$ cat config.mk
export PLATFORM = asap7
export DESIGN_NAME = i2c_slave_regs
export DESIGN_NICKNAME = d
export VERILOG_FILES = /design/src/rtl/i2c_slave_regs.sv
export SDC_FILE = /design/constraint.sdc
export NUM_CORES = 1
export LEC_CHECK = 0
export ABC_CLOCK_PERIOD_IN_PS = 1880
export BUFFER_PORTS_ARGS = -buffer_cell BUFx2_ASAP7_75t_R
export CAP_MARGIN = 25
export CORE_ASPECT_RATIO = 0.9
export CORE_UTILIZATION = 40
export CORNER = WC
export DETAILED_ROUTE_END_ITERATION = 8
export HOLD_SLACK_MARGIN = 2.0
export PLACE_DENSITY_LB_ADDON = 0.1
export SETUP_SLACK_MARGIN = 2.0
export SLEW_MARGIN = 15
export SYNTH_ARGS = -nofsm -noshare
export SYNTH_HDL_FRONTEND = slang
export SYNTH_SLANG_ARGS = --single-unit
$ cat constraint.sdc
# times in ps, capacitances in fF
create_clock -name clk -period 1880 [get_ports clk]
set_input_delay 376 -clock clk [delete_from_list [all_inputs] [get_ports clk]]
set_output_delay 376 -clock clk [all_outputs]
set_load 2 [all_outputs]
$ cat src/rtl/i2c_slave_regs.sv
// I2C target: 7-bit address match, 4-byte MSB-first write into rx_data,
// 4-byte MSB-first read from a tx_data snapshot. Open-drain SDA via sda_oe.
module i2c_slave_regs #(
  parameter logic [6:0] SLAVE_ADDR  = 7'b0101010,
  parameter int         SYNC_STAGES = 2
) (
  input  logic        clk,
  input  logic        rst,
  input  logic        scl,
  input  logic        sda_in,
  output logic        sda_oe,
  input  logic [31:0] tx_data,
  output logic [31:0] rx_data,
  output logic        rx_valid,
  output logic        rd_start,
  output logic        busy
);
  typedef enum logic [2:0] {
    S_IDLE, S_ADDR, S_ADDR_ACK, S_RX, S_RX_ACK, S_TX, S_TX_ACK, S_WAIT_STOP
  } state_e;

  logic [SYNC_STAGES-1:0] scl_sync_q, sda_sync_q;
  logic                   scl_prev_q, sda_prev_q;
  logic                   scl_s, sda_s, scl_rise, scl_fall, start_det, stop_det;

  state_e      state_q, state_d;
  logic [3:0]  bit_cnt_q, bit_cnt_d;
  logic [7:0]  shift_q, shift_d;
  logic [31:0] word_q, word_d;
  logic [31:0] tx_sr_q, tx_sr_d;
  logic [2:0]  byte_idx_q, byte_idx_d;
  logic [2:0]  sent_q, sent_d;
  logic        rw_q, rw_d;
  logic        sda_oe_q, sda_oe_d;
  logic        busy_q, busy_d;
  logic [31:0] rx_data_q, rx_data_d;
  logic        rx_valid_q, rx_valid_d;
  logic        rd_start_q, rd_start_d;

  // Synchronise the bus pins; reset to the idle-high bus level so no false edge follows reset
  always_ff @(posedge clk or posedge rst) begin
    if (rst) begin
      scl_sync_q <= '1;
      sda_sync_q <= '1;
      scl_prev_q <= 1'b1;
      sda_prev_q <= 1'b1;
    end else begin
      scl_sync_q <= {scl_sync_q[SYNC_STAGES-2:0], scl};
      sda_sync_q <= {sda_sync_q[SYNC_STAGES-2:0], sda_in};
      scl_prev_q <= scl_sync_q[SYNC_STAGES-1];
      sda_prev_q <= sda_sync_q[SYNC_STAGES-1];
    end
  end

  assign scl_s     = scl_sync_q[SYNC_STAGES-1];
  assign sda_s     = sda_sync_q[SYNC_STAGES-1];
  assign scl_rise  = scl_s & ~scl_prev_q;
  assign scl_fall  = ~scl_s & scl_prev_q;
  assign start_det = scl_s & scl_prev_q & sda_prev_q & ~sda_s;
  assign stop_det  = scl_s & scl_prev_q & ~sda_prev_q & sda_s;

  // State and datapath registers
  always_ff @(posedge clk or posedge rst) begin
    if (rst) begin
      state_q    <= S_IDLE;
      bit_cnt_q  <= '0;
      shift_q    <= '0;
      word_q     <= '0;
      tx_sr_q    <= '0;
      byte_idx_q <= '0;
      sent_q     <= '0;
      rw_q       <= 1'b0;
      sda_oe_q   <= 1'b0;
      busy_q     <= 1'b0;
      rx_data_q  <= '0;
      rx_valid_q <= 1'b0;
      rd_start_q <= 1'b0;
    end else begin
      state_q    <= state_d;
      bit_cnt_q  <= bit_cnt_d;
      shift_q    <= shift_d;
      word_q     <= word_d;
      tx_sr_q    <= tx_sr_d;
      byte_idx_q <= byte_idx_d;
      sent_q     <= sent_d;
      rw_q       <= rw_d;
      sda_oe_q   <= sda_oe_d;
      busy_q     <= busy_d;
      rx_data_q  <= rx_data_d;
      rx_valid_q <= rx_valid_d;
      rd_start_q <= rd_start_d;
    end
  end

  // Next-state: STOP/START override everything; otherwise sample on SCL rise, drive on SCL fall
  always_comb begin
    state_d    = state_q;
    bit_cnt_d  = bit_cnt_q;
    shift_d    = shift_q;
    word_d     = word_q;
    tx_sr_d    = tx_sr_q;
    byte_idx_d = byte_idx_q;
    sent_d     = sent_q;
    rw_d       = rw_q;
    sda_oe_d   = sda_oe_q;
    busy_d     = busy_q;
    rx_data_d  = rx_data_q;
    rx_valid_d = 1'b0;
    rd_start_d = 1'b0;
    if (stop_det) begin
      state_d   = S_IDLE;
      sda_oe_d  = 1'b0;
      busy_d    = 1'b0;
      bit_cnt_d = '0;
    end else if (start_det) begin
      state_d   = S_ADDR;
      sda_oe_d  = 1'b0;
      bit_cnt_d = '0;
    end else begin
      case (state_q)
        S_ADDR: begin
          if (scl_rise) begin
            shift_d   = {shift_q[6:0], sda_s};
            bit_cnt_d = bit_cnt_q + 4'd1;
          end else if (scl_fall && bit_cnt_q == 4'd8) begin
            bit_cnt_d = '0;
            if (shift_q[7:1] == SLAVE_ADDR) begin
              sda_oe_d = 1'b1;
              busy_d   = 1'b1;
              rw_d     = shift_q[0];
              state_d  = S_ADDR_ACK;
            end else begin
              busy_d  = 1'b0;
              state_d = S_IDLE;
            end
          end
        end
        S_ADDR_ACK: begin
          if (scl_fall) begin
            if (rw_q) begin
              // tx_data is snapshotted here; the read in progress never sees later changes
              tx_sr_d    = tx_data;
              rd_start_d = 1'b1;
              sda_oe_d   = ~tx_data[31];
              bit_cnt_d  = 4'd1;
              sent_d     = '0;
              state_d    = S_TX;
            end else begin
              sda_oe_d   = 1'b0;
              byte_idx_d = '0;
              bit_cnt_d  = '0;
              state_d    = S_RX;
            end
          end
        end
        S_RX: begin
          if (scl_rise) begin
            shift_d   = {shift_q[6:0], sda_s};
            bit_cnt_d = bit_cnt_q + 4'd1;
          end else if (scl_fall && bit_cnt_q == 4'd8) begin
            bit_cnt_d = '0;
            state_d   = S_RX_ACK;
            // Bytes beyond the fourth are NACKed and dropped
            if (byte_idx_q < 3'd4) begin
              sda_oe_d = 1'b1;
              word_d   = {word_q[23:0], shift_q};
            end else begin
              sda_oe_d = 1'b0;
            end
          end
        end
        S_RX_ACK: begin
          if (scl_fall) begin
            sda_oe_d = 1'b0;
            if (byte_idx_q == 3'd3) begin
              rx_data_d  = word_q;
              rx_valid_d = 1'b1;
            end
            if (byte_idx_q < 3'd4) byte_idx_d = byte_idx_q + 3'd1;
            state_d = S_RX;
          end
        end
        S_TX: begin
          // tx_sr_q[31] is the bit currently on the bus; bit_cnt_q counts bits driven so far
          if (scl_fall) begin
            if (bit_cnt_q == 4'd8) begin
              sda_oe_d  = 1'b0;
              tx_sr_d   = tx_sr_q << 1;
              sent_d    = sent_q + 3'd1;
              bit_cnt_d = '0;
              state_d   = S_TX_ACK;
            end else if (bit_cnt_q == 4'd0) begin
              sda_oe_d  = ~tx_sr_q[31];
              bit_cnt_d = 4'd1;
            end else begin
              sda_oe_d  = ~tx_sr_q[30];
              tx_sr_d   = tx_sr_q << 1;
              bit_cnt_d = bit_cnt_q + 4'd1;
            end
          end
        end
        S_TX_ACK: begin
          // After the fourth byte stay released even on ACK so the master reads 0xFF
          if (scl_rise) begin
            if (!sda_s && sent_q < 3'd4) state_d = S_TX;
            else                         state_d = S_WAIT_STOP;
          end
        end
        default: ;
      endcase
    end
  end

  assign sda_oe   = sda_oe_q;
  assign busy     = busy_q;
  assign rx_data  = rx_data_q;
  assign rx_valid = rx_valid_q;
  assign rd_start = rd_start_q;
endmodule

==> impl_metrics.py, run 1 <==
metrics = {
    "setup_path": {
        "worstReg2RegStart": "state_q[1]",
        "worst_setup_path_start_kind": "register",
        "crit_fanout": 68,
        "cp_data_arrival_time_ps": 753,
        "regToRegSetupSlack_ps": 1209,
        "r2r_cells": 9,
        "path_class": "reg2reg",
        "worst_setup_path_end_kind": "register",
        "required_ps": 1961,
        "reg2reg_to": "tx_sr_q[9]",
    },
    "yosys": {
        "ys_top_cells_by_area": "DFFASRHQNx1, AOI21x1, NAND2x1",
        "synth_warnings": 1,
        "synth_cell_types": 34,
        "synthCells": 588,
        "async_flop_share_pct": 100,
        "avgSynthCellArea_um2": 0.157,
        "synth_top_area_share_pct": 52.6,
        "synth_common_cells": "DFFASRHQNx1, NAND2x1, AOI21x1",
        "yosysMostFrequentCell": "DFFASRHQNx1",
        "synth_largest_area_cell": "DFFASRHQNx1",
        "synth_seq_cells": 128,
        "yosysSeqAreaShare_pct": 52.6,
        "syn_area_um2": 92.2,
        "synth_top_flop_cell": "DFFASRHQNx1",
    },
    "placed_design": {
        "dp_slack_ps": 1200,
        "gp_congestion": 0.538,
        "io_buffers": 71,
        "dpl.hpwl_um": 1130,
    },
    "sta": {
        "tightest_slew_ps": 255,
        "final_max_slew_viol_count": 0,
        "slew_headroom_pct": 20.2,
        "tns_ps": 0,
        "min_period_ps": 671,
        "hold_viol": 0,
        "fmax_mhz": 1490,
        "setup_viol": 0,
        "fin_skew_ps": 8.32,
        "rsz0062_at_grt": "no",
        "fin_ws_ps": 1209,
        "timing.final.crit_share_pct": 35.7,
    },
    "power_and_ir_drop": {
        "clkPwrFrac_pct": 24.1,
        "comb_power_share_pct": 35.3,
        "power.internal_uw": 167,
        "switching_share_pct": 35.1,
        "ir_drop_mv": 0.810,
        "powerDensity_nw_per_um2": 2410,
        "power_leakage_nw": 1080,
        "switchingPower_uw": 91.2,
        "p_seq_share_pct": 40.6,
    },
    "worst_hold_path": {
        "min_path_type": "reg2reg",
        "worstHoldStart": "scl_sync_q[0]",
        "holdPathStages": 1,
        "holdPathEnd": "scl_sync_q[1]",
    },
    "detailed_routing": {
        "avgRoutedWirePerCell_um": 1.82,
        "vias_per_cell": 6.58,
        "vias": 5899,
        "drt_iter0_markers": 120,
        "dr.pass1.iters": 4,
        "drc": 0,
        "ant_nets": 0,
        "wirelength_um": 1630,
    },
    "global_routing": {
        "grt.total_usage_pct": 7.05,
        "grt_pass1_vias": 5538,
        "overflow": 0,
        "grt_max_degree": 69,
        "grt_pass1_wl_um": 2690,
    },
    "final_layout": {
        "fillers": 1204,
        "nets": 814,
        "final_layout_size_suffix_gt1_share_pct": 30.3,
        "area_growth_pct": 17.1,
        "antenna_cells": 0,
    },
    "floorplan": {
        "core.rowCount": 53,
        "die_h_um": 16.4,
        "die-area_um2": 295,
        "start_util_pct": 40.4,
        "coreArea_um2": 228,
        "die_w_um": 18.0,
        "pin_count": 72,
    },
    "clocking": {
        "cts_hold_buffers": 0,
        "cts_num_sinks": 128,
        "clkTransAtPathRegs_ps": 23,
        "cts_tree": "done",
        "cts_buffer_depth": 2,
        "cts_buffers": 17,
        "cts_max_level": 4,
        "cts-root-buf": "BUFx4",
        "worstSkewPairLatency_ps": 123,
        "cts_setup_buffers": 0,
        "ctsResizeCount": 0,
    },
    "outcome": {
        "status": "finished, final reports clean",
    },
    "job": {
        "drv_cap": 0,
    },
}
## worst max path at each step
stage                         end       start  slack (ps)  depth (start not counted)
floorplan              scl_prev_q         rst         712                          1
global placement    sda_sync_q[0]         rst        1205                          3
detailed placement  sda_sync_q[0]         rst        1200                          3
CTS                   tx_sr_q[22]  state_q[1]        1198                          7
global route          tx_sr_q[11]  state_q[1]        1174                          9
finish                 tx_sr_q[9]  state_q[1]        1209                          9
## stage by stage
stage | hold WS (ps) | power, mW | std cells | cell area [µm²] | utilization (%)
2_1_floorplan | 67.2 | 0.181 | 715 | 97.7 | -
3_3_place_gp | 67.9 | 0.198 | 863 | 103 | 45.0
3_5_place_dp | 68.3 | 0.198 | 863 | 103 | 45.0
4_1_cts | 64.6 | 0.261 | 895 | 108 | 47.2
5_1_grt | 68.0 | 0.270 | 897 | 108 | 47.4
6_report | 63.0 | 0.260 | 897 | 108 | 47.4
## layout by cell type (no fill, tap or decap), drive strengths merged
master / count
AO32: 3
OA21: 53
OR5: 1
CKINVDC: 1
TIEHI: 128
AND3: 17
NAND3: 2
BUF: 100
NAND2: 85
AND5: 1
AND4: 9
AOI22: 1
AO22: 4
NOR2: 5
OR3: 10
OR4: 2
NOR3: 1
XNOR2: 1
OR2: 2
OAI21: 5
OAI22: 1
AO221: 2
AOI21: 68
AO21: 21
OA211: 33
DFFASRHQN: 128
AND2: 36
INV: 71
## power by group through the flow
stage	Combinational, mW	Sequential (mW)	Clock, mW
2_1_floorplan	0.0793	0.102	0
3_3_place_gp	0.0910	0.106	0
3_5_place_dp	0.0917	0.107	0
4_1_cts	0.0920	0.106	0.0637
5_1_grt	0.0973	0.107	0.0659
6_report	0.0916	0.105	0.0627
## critical path, cell delays in order (launching register included)
cell and delay [ps]:
DFFASRHQNx1 164, INVx2 62, OR3x1 40, BUFx5 86, AO21x1 58, AOI21x1 43
BUFx4f 53, BUFx6f 34, OA211x2 56, AOI21x1 21
## cells by family after synthesis
| logic type | Yosys count | share of synthesized area, % |
|---|---|---|
| xor+xnor | 1 | 0.190 |
| buf+inv | 96 | 7.32 |
| other cells | 1 | 0.0474 |
| compound gates | 191 | 22.9 |
| simple gates | 171 | 17.0 |
| flops | 128 | 52.6 |
## routing by layer
layer / wire [µm] / vias to the layer above / track usage, %
M1: - / 2226 / -
M2: 642 / 3377 / 16.2
M3: 827 / 238 / 14.0
M4: 102 / 58 / 2.27
M5: 59 / 0 / 2.25
M6: 0 / 0 / 0
M7: 0 / - / 0
## sequential cells by signal (all words and copies together) (netlist names)
signal      count
bit_cnt_q       4
busy            1
byte_idx_q      3
rd_start        1
rw_q            1
rx_data        32
rx_valid        1
scl_prev_q      1
scl_sync_q      2
sda_oe          1
sda_prev_q      1
sda_sync_q      2
sent_q          3
shift_q         8
state_q         3
tx_sr_q        32
word_q         32
## final cells by class
| class | count | area [µm²] | share of cell area, % |
|---|---|---|---|
| clock buffers | 21 | 3.89 | 3.61 |
| clock inverters | 11 | 1.18 | 1.09 |
| inverters | 61 | 2.80 | 2.59 |
| multi-input cells | 363 | 36.9 | 34.2 |
| flip-flops and latches | 128 | 48.5 | 44.9 |
| well taps | 106 | 3.09 | 2.86 |
| tie cells | 128 | 5.60 | 5.19 |
| repair buffers | 79 | 5.98 | 5.54 |
Note: power is estimated with default switching activity, not from simulation.
==> inputs of run 2 (changes only) <==
--- a/config.mk
+++ b/config.mk
@@ -5,7 +5,7 @@
 export SDC_FILE = /design/constraint.sdc
 export NUM_CORES = 1
 export LEC_CHECK = 0
-export ABC_CLOCK_PERIOD_IN_PS = 1880
+export ABC_CLOCK_PERIOD_IN_PS = 671
 export BUFFER_PORTS_ARGS = -buffer_cell BUFx2_ASAP7_75t_R
 export CAP_MARGIN = 25
 export CORE_ASPECT_RATIO = 0.9
==> constraint.sdc (replaced) <==
# times in ps, capacitances in fF
create_clock -name clk -period 671 [get_ports clk]
set_input_delay 134.2 -clock clk [delete_from_list [all_inputs] [get_ports clk]]
set_output_delay 134.2 -clock clk [all_outputs]
set_load 2 [all_outputs]
==> impl_metrics.py, run 2 (synthesis gave the netlist of run 1 again) <==
metrics = {
    "detailed_routing": {
        "ant_nets": 0,
        "drt_iter0_markers": 115,
        "vias": 5890,
        "dr.pass1.iters": 3,
        "drc": 0,
        "avgRoutedWirePerCell_um": 1.80,
        "wirelength_um": 1630,
        "vias_per_cell": 6.51,
    },
    "clocking": {
        "clkTransAtPathRegs_ps": 22,
        "cts_max_level": 4,
        "cts_buffer_depth": 2,
        "cts-root-buf": "BUFx4",
        "cts_num_sinks": 128,
        "cts_setup_buffers": 0,
        "cts_tree": "done",
        "cts_buffers": 17,
        "worstSkewPairLatency_ps": 122,
    },
    "global_routing": {
        "grt_pass1_vias": 5724,
        "grt_use_m4_pct": 2.24,
        "gr-usage-m2_pct": 15.8,
        "grt_max_degree": 64,
        "grt_pass1_wl_um": 2710,
        "top_usage_layer": "M2",
        "gr-usage-m3_pct": 14.2,
        "overflow": 0,
        "grt.total_usage_pct": 7.00,
    },
    "setup_path": {
        "crit_family": "flip-flops",
        "cpPeakStageDelay_ps": 168,
        "worst_setup_path_start_kind": "register",
        "crit_buf_inv": 2,
        "crit_fanout": 29,
        "worst_setup_path_end_kind": "register",
        "worst_path_max_delay_cell": "DFFASRHQNx1",
        "path_class": "reg2reg",
        "cp_data_arrival_time_ps": 663,
        "required_ps": 778,
        "path_cells": "INVx2, AND2x4, AND4x1, AND3x1, BUFx3, AOI21x1",
    },
    "sta": {
        "tns_ps": 0,
        "tightest_slew_ps": 263,
        "fin_skew_ps": 8.09,
        "slew_headroom_pct": 17.7,
        "timing.final.crit_share_pct": 82.9,
        "min_period_ps": 556,
        "final_max_slew_viol_count": 0,
        "hold_viol": 0,
        "fmax_mhz": 1800,
        "rsz0062_at_grt": "no",
        "setup_viol": 0,
        "fin_ws_ps": 115,
        "whs_ps": 37.6,
    },
    "power_and_ir_drop": {
        "ir_drop_mv": 3.22,
        "power_leakage_nw": 1100,
        "powerDensity_nw_per_um2": 6720,
    },
    "placed_design": {
        "gp_congestion": 0.528,
        "dp_slack_ps": 108,
        "dpl.hpwl_um": 1140,
        "io_buffers": 71,
    },
    "floorplan": {
        "die-area_um2": 295,
        "pin_count": 72,
        "start_util_pct": 40.4,
        "die_h_um": 16.4,
        "die_w_um": 18.0,
        "core.rowCount": 53,
        "coreArea_um2": 228,
    },
    "final_layout": {
        "regArea_um2": 48.5,
        "antenna_cells": 0,
        "fillers": 1203,
        "area_growth_pct": 18.1,
        "multi_input_area_um2": 36.9,
        "final_cell_mix": "DFFASRHQNx1, TIEHIx1, NAND2x1, BUFx2, AOI21x1",
        "final_layout_size_suffix_gt1_share_pct": 31.0,
        "nets": 822,
        "final_core_util_pct": 47.8,
    },
    "outcome": {
        "status": "finished, final reports clean",
    },
    "job": {
        "drv_cap": 0,
    },
    "worst_hold_path": {
        "min_path_type": "in2reg",
    },
}
-- run 2: what timing repair did --
action | in CTS | in global routing
resized for setup | 0 | 0
endpoints found under the hold margin | 0 | 2
hold buffers | 0 | 2
-- run 2: layout make-up --
cell class / instances / share of cell area [%]
Inverter: 61 / 2.58
Tie cell: 128 / 5.14
Multi-Input combinational cell: 363 / 33.9
Timing Repair Buffer: 87 / 6.15
Tap cell: 106 / 2.84
Sequential cell: 128 / 44.6
Clock inverter: 10 / 1.03
Clock buffer: 22 / 3.83
-- run 2: worst paths after layout --
| check | from | endpoint | slack, ps | cells past startpoint |
|---|---|---|---|---|
| worst max-delay path | state_q[0] | word_q[20] | 115 | 6 |
| worst min-delay path | sda_in | sda_sync_q[0] | 38 | 2 |
| worst max register to register | state_q[0] | word_q[20] | 115 | 6 |
| worst min register to register | scl_sync_q[0] | scl_sync_q[1] | 67 | 1 |
| max in group asynchronous | rst | shift_q[4] | 441 | 3 |
| min in group asynchronous | rst | rx_data[26] | 43 | 2 |
-- run 2: power by group --
| part | leakage (nW) | internal, mW | switching, mW |
|---|---|---|---|
| Sequential | 280 | 0.244 | 0.0480 |
| Combinational | 721 | 0.126 | 0.132 |
| Clock | 99.6 | 0.106 | 0.0744 |
| Total | 1100 | 0.476 | 0.254 |
-- run 2: metal layers --
layer  part of all wire, %  wire length (µm)
M2                      39               633
M6                       0                 0
M5                     3.4                55
M4                     6.3               103
M3                      51               838
M7                       0                 0
-- run 2: stage by stage --
stage	power [mW]	instance area, µm²	std cells
2_1_floorplan	0.506	97.8	715
3_3_place_gp	0.552	103	869
3_5_place_dp	0.555	103	869
4_1_cts	0.737	109	901
5_1_grt	0.762	109	905
6_report	0.732	109	905
